==> config.mk <==
export PLATFORM = asap7
export DESIGN_NAME = instr_encode_loader
export DESIGN_NICKNAME = d
export VERILOG_FILES = /design/src/rtl/instr_encode_loader.sv
export SDC_FILE = /design/constraint.sdc
export NUM_CORES = 1
export LEC_CHECK = 0
export BUFFER_PORTS_ARGS = -buffer_cell BUFx3_ASAP7_75t_R
export CAP_MARGIN = 20
export CORE_UTILIZATION = 37
export CORNER = BC
export CTS_BUF_LIST = BUFx4_ASAP7_75t_R
export DETAILED_ROUTE_END_ITERATION = 10
export PLACE_DENSITY = 0.72
export SYNTH_ARGS = -nofsm -noshare
export SYNTH_HDL_FRONTEND = slang
export SYNTH_SLANG_ARGS = --single-unit
==> constraint.sdc <==
# times in ps, capacitances in fF
create_clock -name clk -period 190 [get_ports clk]
set_input_delay 9.5 -clock clk [delete_from_list [all_inputs] [get_ports clk]]
set_output_delay 9.5 -clock clk [all_outputs]
set_load 5 [all_outputs]
==> src/rtl/instr_encode_loader.sv <==
// Packs MIPS R-type (and, with ITYPE_ENCODE_EN defined, I-type) instruction fields into
// 32-bit words and writes them sequentially into instruction memory from BASE_ADDR.
module instr_encode_loader #(
    parameter int ADDR_W    = 8,
    parameter int BASE_ADDR = 0
) (
    input  logic              clk,
    input  logic              rst_n,
    input  logic              start,
    input  logic              finish,
    input  logic              in_valid,
    output logic              in_ready,
    input  logic              is_rtype,
    input  logic [5:0]        opcode,
    input  logic [4:0]        rs,
    input  logic [4:0]        rt,
    input  logic [4:0]        rd,
    input  logic [4:0]        shamt,
    input  logic [5:0]        funct,
    input  logic [15:0]       imm,
    output logic              mem_we,
    output logic [ADDR_W-1:0] mem_addr,
    output logic [31:0]       mem_wdata,
    output logic [ADDR_W:0]   word_count,
    output logic              full,
    output logic              err,
    output logic              done
);

    localparam int unsigned     DEPTH   = (1 << ADDR_W) - BASE_ADDR;
    localparam logic [ADDR_W:0] DEPTH_W = DEPTH[ADDR_W:0];
    localparam logic [ADDR_W-1:0] BASE_W = BASE_ADDR[ADDR_W-1:0];

    typedef enum logic [1:0] {
        IDLE   = 2'd0,
        ACCEPT = 2'd1,
        WRITE  = 2'd2,
        DONE   = 2'd3
    } state_t;

    state_t            state_r, state_s;
    logic [ADDR_W-1:0] addr_r, addr_s;
    logic [31:0]       wdata_r, wdata_s;
    logic [ADDR_W:0]   cnt_r, cnt_s, cnt_inc_s;
    logic              full_r, full_s;
    logic              err_r, err_s;
    logic              we_r, done_r;
    logic              ready_s;
    logic              legal_s;
    logic [31:0]       word_s;

    function automatic logic [31:0] enc_rtype(input logic [4:0] f_rs, input logic [4:0] f_rt,
                                              input logic [4:0] f_rd, input logic [4:0] f_sh,
                                              input logic [5:0] f_fn);
        return {6'b000000, f_rs, f_rt, f_rd, f_sh, f_fn};
    endfunction

`ifdef ITYPE_ENCODE_EN
    function automatic logic [31:0] enc_itype(input logic [5:0] f_op, input logic [4:0] f_rs,
                                              input logic [4:0] f_rt, input logic [15:0] f_imm);
        return {f_op, f_rs, f_rt, f_imm};
    endfunction

    // Select encoding; opcode 0 is reserved for R-type and so illegal as I-type
    always_comb begin
        if (is_rtype) begin
            word_s  = enc_rtype(rs, rt, rd, shamt, funct);
            legal_s = 1'b1;
        end else begin
            word_s  = enc_itype(opcode, rs, rt, imm);
            legal_s = (opcode != 6'd0);
        end
    end
`else
    logic unused_s;
    assign unused_s = ^{opcode, imm};

    // R-type only build: any I-type request is illegal
    always_comb begin
        word_s  = enc_rtype(rs, rt, rd, shamt, funct);
        legal_s = is_rtype;
    end
`endif

    // Next-state, datapath and handshake-ready logic
    always_comb begin
        state_s   = state_r;
        addr_s    = addr_r;
        wdata_s   = wdata_r;
        cnt_s     = cnt_r;
        full_s    = full_r;
        err_s     = err_r;
        ready_s   = 1'b0;
        cnt_inc_s = cnt_r + (ADDR_W+1)'(1'b1);
        case (state_r)
            IDLE: begin
                if (start) begin
                    state_s = ACCEPT;
                    addr_s  = BASE_W;
                    cnt_s   = {(ADDR_W+1){1'b0}};
                    err_s   = 1'b0;
                    full_s  = 1'b0;
                end else begin
                    state_s = IDLE;
                end
            end
            ACCEPT: begin
                ready_s = !full_r && !start;
                if (start) begin
                    state_s = ACCEPT;
                    addr_s  = BASE_W;
                    cnt_s   = {(ADDR_W+1){1'b0}};
                    err_s   = 1'b0;
                    full_s  = 1'b0;
                end else if (in_valid && ready_s) begin
                    if (legal_s) begin
                        wdata_s = word_s;
                        state_s = WRITE;
                    end else begin
                        err_s = 1'b1;
                    end
                end else if (finish) begin
                    state_s = DONE;
                end else begin
                    state_s = ACCEPT;
                end
            end
            WRITE: begin
                // The address stops on the last word rather than wrapping into the low region
                cnt_s   = cnt_inc_s;
                full_s  = (cnt_inc_s == DEPTH_W);
                addr_s  = full_s ? addr_r : addr_r + ADDR_W'(1'b1);
                state_s = ACCEPT;
            end
            DONE: begin
                if (start) begin
                    state_s = ACCEPT;
                    addr_s  = BASE_W;
                    cnt_s   = {(ADDR_W+1){1'b0}};
                    err_s   = 1'b0;
                    full_s  = 1'b0;
                end else begin
                    state_s = DONE;
                end
            end
            default: begin
                state_s = IDLE;
            end
        endcase
    end

    // State and registered outputs; synchronous active-low reset aborts any pending write
    always_ff @(posedge clk) begin
        if (!rst_n) begin
            state_r <= IDLE;
            addr_r  <= BASE_W;
            wdata_r <= 32'd0;
            cnt_r   <= {(ADDR_W+1){1'b0}};
            full_r  <= 1'b0;
            err_r   <= 1'b0;
            we_r    <= 1'b0;
            done_r  <= 1'b0;
        end else begin
            state_r <= state_s;
            addr_r  <= addr_s;
            wdata_r <= wdata_s;
            cnt_r   <= cnt_s;
            full_r  <= full_s;
            err_r   <= err_s;
            we_r    <= (state_s == WRITE);
            done_r  <= (state_s == DONE);
        end
    end

    assign in_ready   = ready_s;
    assign mem_we     = we_r;
    assign mem_addr   = addr_r;
    assign mem_wdata  = wdata_r;
    assign word_count = cnt_r;
    assign full       = full_r;
    assign err        = err_r;
    assign done       = done_r;

endmodule

==> run metrics <==
Hold WS ~3 ps; Final Cell Area 46.8 µm²; CP peak stage delay 44 ps; CTS tree built; CP Class reg -> reg; CTS Sinks between 40 and 50; P&R area growth vs syn 44.0%; routed wire length slightly above 700 µm; DR pass1 iterations 3; crit start category register; chip height 11.4 µm; fin crit period 188 ps; number of global-route vias before repair roughly 2800; DRC viols 0; Clk Latency, worst-skew pair between 40 and 50 ps; sequence of cells on the critical path INVx2 > OR3x2 > OR4x1 > BUFx4 > NAND2x1 > OA211x2; Distinct cells, synth 31; Ys Warns 1; clk slew on worst S/H paths about 21 ps; relative slew slack 0.781; GRT Util Overall 0.0685; Non-Filler Instances 480; Port Buf Inserts 79; RR Endpoint mem_wdata[24]$_SDFFE_PN0P_; mapped cell area 32.5 µm²; register area share after synthesis 0.439; die area 129 µm²; peak fanout along the critical path 17; pre-CTS setup slack 2.70 ps; FF-to-FF Start full$_SDFFE_PN0P_; via count 2800; Die Width 11.4 µm; critical path depth in cells 6; Critical Path End mem_wdata[24]$_SDFFE_PN0P_; Mapped Cells about 260; CP Capture Type register; DRT iter0 DRCs 55; CP top delay family simple AND/OR/NAND/NOR gates; GP Congestion about 0.53; first-pass GRT wire length 1170 µm; static leakage 31.9 nW; largest net degree at the start of global routing 44; R2R setup slack between 1.5 and 2 ps; CTS H-tree depth 2; share of layout cells above drive strength 1 0.544; Worst Hold Class in -> reg; Post-DP HPWL 483 µm; Final ANT Viol Nets 0; core area 85.8 µm²; #FFs+latches synth 49; f_max 5310 MHz; CP Buf/Inv Count 2; Max Slew Vio Count 0; Max-Cap Viols 0; post-layout util 0.546; GR Overflow Total 0; area post-placement roughly 41 µm²; Critical Path AT 224 ps; CP max-delay cell DFFHQNx1; Hold Fails Final Rpt 0; PwrDens 15800 mW/mm²; Mapped Avg Cell Area ~0.12 µm²; clock root cell BUFx4; setup ws final 1.58 ps; CP startpoint full$_SDFFE_PN0P_; CTS buffer count 5; RSZ-0062 raised after global routing true; Via-to-Cell Ratio ~5.8; clock skew 3.18 ps; Final #Nets around 470; Data required, critical path 225 ps; Least-Margin Pin Slew 69.9 ps; Initial Utilization 0.379; DR WL/cell 1.50 µm; Placed Cells incl. Taps 411; status finished, final reports clean; diode count 0; final setup fails 0; maximum clock path buffer count 2; fin crit share 0.992; I/O pin count 108; Worst Reg-to-Reg Cells 6; VDD IR max 5.55 mV; FP Rows 34
layout by cell type, fill, tap and decap left out, types with 2 or more instances in the layout:
cell / n
AND4x2: 2
INVx2: 2
BUFx2: 60
INVx1: 51
BUFx3: 92
AND3x1: 13
BUFx4: 8
OR4x1: 5
OA211x2: 28
XNOR2x2: 2
OR2x2: 3
AO32x1: 4
DFFHQNx1: 49
NAND2x1: 27
AO21x1: 9
TIELOx1: 6
AND2x2: 6
AND4x1: 4
OA21x2: 11
AOI21x1: 2
NOR2x1: 6
OR3x1: 5
OR4x2: 2
OAI21x1: 3
where the power goes:
group | switching [mW] | total (mW) | internal, mW
Sequential | 0.00578 | 0.403 | 0.397
Clock | 0.125 | 0.216 | 0.0917
Combinational | 0.0565 | 0.122 | 0.0651
what timing repair did:
item / CTS / global route
setup buffers: 0 / 0
endpoints found under the hold margin: 36 / 0
endpoints found under the setup margin: 0 / 19
gates resized for setup: 0 / 4
hold buffers: 60 / 0
area by class of cell:
cell class / instances / area (µm²)
Tap cell: 68 / 1.98
Tie cell: 6 / 0.262
Fill cell: 441 / 38.9
Clock buffer: 7 / 0.714
Multi-Input combinational cell: 140 / 14.2
Inverter: 54 / 2.42
Sequential cell: 49 / 14.3
Timing Repair Buffer: 155 / 12.8
Clock inverter: 1 / 0.0875
Yosys cell counts:
master	n	area (µm²)
AND4x1	4	0.408
INVx3	1	0.0729
BUFx4f	3	0.350
OR5x2	1	0.131
OR4x2	2	0.233
OA211x2	28	3.27
AO32x1	4	0.467
AND3x1	13	1.14
NAND2x1	28	2.45
OAI22x1	1	0.146
INVx1	51	2.23
OR3x1	6	0.525
INVx2	2	0.117
BUFx3	2	0.175
AND4x2	2	0.233
AND2x2	6	0.525
DFFHQNx1	49	14.3
OR4x1	5	0.510
AOI21x1	2	0.233
OAI21x1	3	0.350
XNOR2x2	2	0.321
OA21x2	11	1.12
OR2x2	3	0.262
BUFx2	15	1.09
OR5x1	1	0.117
AND5x1	1	0.117
AO21x1	9	0.787
NOR2x1	6	0.525
NOR3x1	1	0.160
OR3x4	1	0.131
TIELOx1	1	0.0437
cells by family (layout without fill, tap and decap cells):
group                     after synthesis  in the layout  synth area share
AOI/OAI and AO/OA                      58             58             0.196
xor gates and xnor gates                2              2           0.00986
buffers and inverters                  74            217             0.124
DFF                                    49             49             0.439
other                                   1              6           0.00134
and+or+nand+nor                        80             80             0.229
per-layer routing:
layer	vias to the layer above	track usage	wire [µm]
M7	-	0	0
M6	0	0	0
M5	0	0.0189	28
M4	39	0.0297	83
M3	181	0.135	329
M2	1425	0.151	278
M1	1155	-	-
tightest hold or removal path, cell delays in order:
cell and delay [ps]:
BUFx2 10, BUFx3 12, OR4x1 11, NAND2x1 5
AND3x1 12
per-stage QoR:
step / power (mW) / TNS, ps
6_report: 0.740 / 0
5_1_grt: 0.762 / -16.7
4_1_cts: 0.745 / 0
3_5_place_dp: 0.511 / 0
3_3_place_gp: 0.511 / 0
2_1_floorplan: 0.482 / -66.5
flip-flops by register name, summed over array words and instances (netlist names):
signal,cells
word_count,9
err,1
mem_wdata,26
full,1
state_r,2
mem_we,1
done,1
mem_addr,8
how the worst min path moves through the flow:
stage | from | endpoint | slack (ps) | cells after the start
after CTS | is_rtype | err$_SDFFE_PN0P_ | 2 | 5
after detailed placement | rst_n | mem_addr[0]$_SDFFE_PN0P_ | 30 | 2
after global routing | is_rtype | err$_SDFFE_PN0P_ | 3 | 5
after global placement | rst_n | mem_addr[0]$_SDFFE_PN0P_ | 30 | 2
final | is_rtype | err$_SDFFE_PN0P_ | 3 | 5
after floorplan | rst_n | state_r[0]$_SDFF_PN0_ | 14 | 2
No activity file was read; power rests on OpenSTA's default activity.
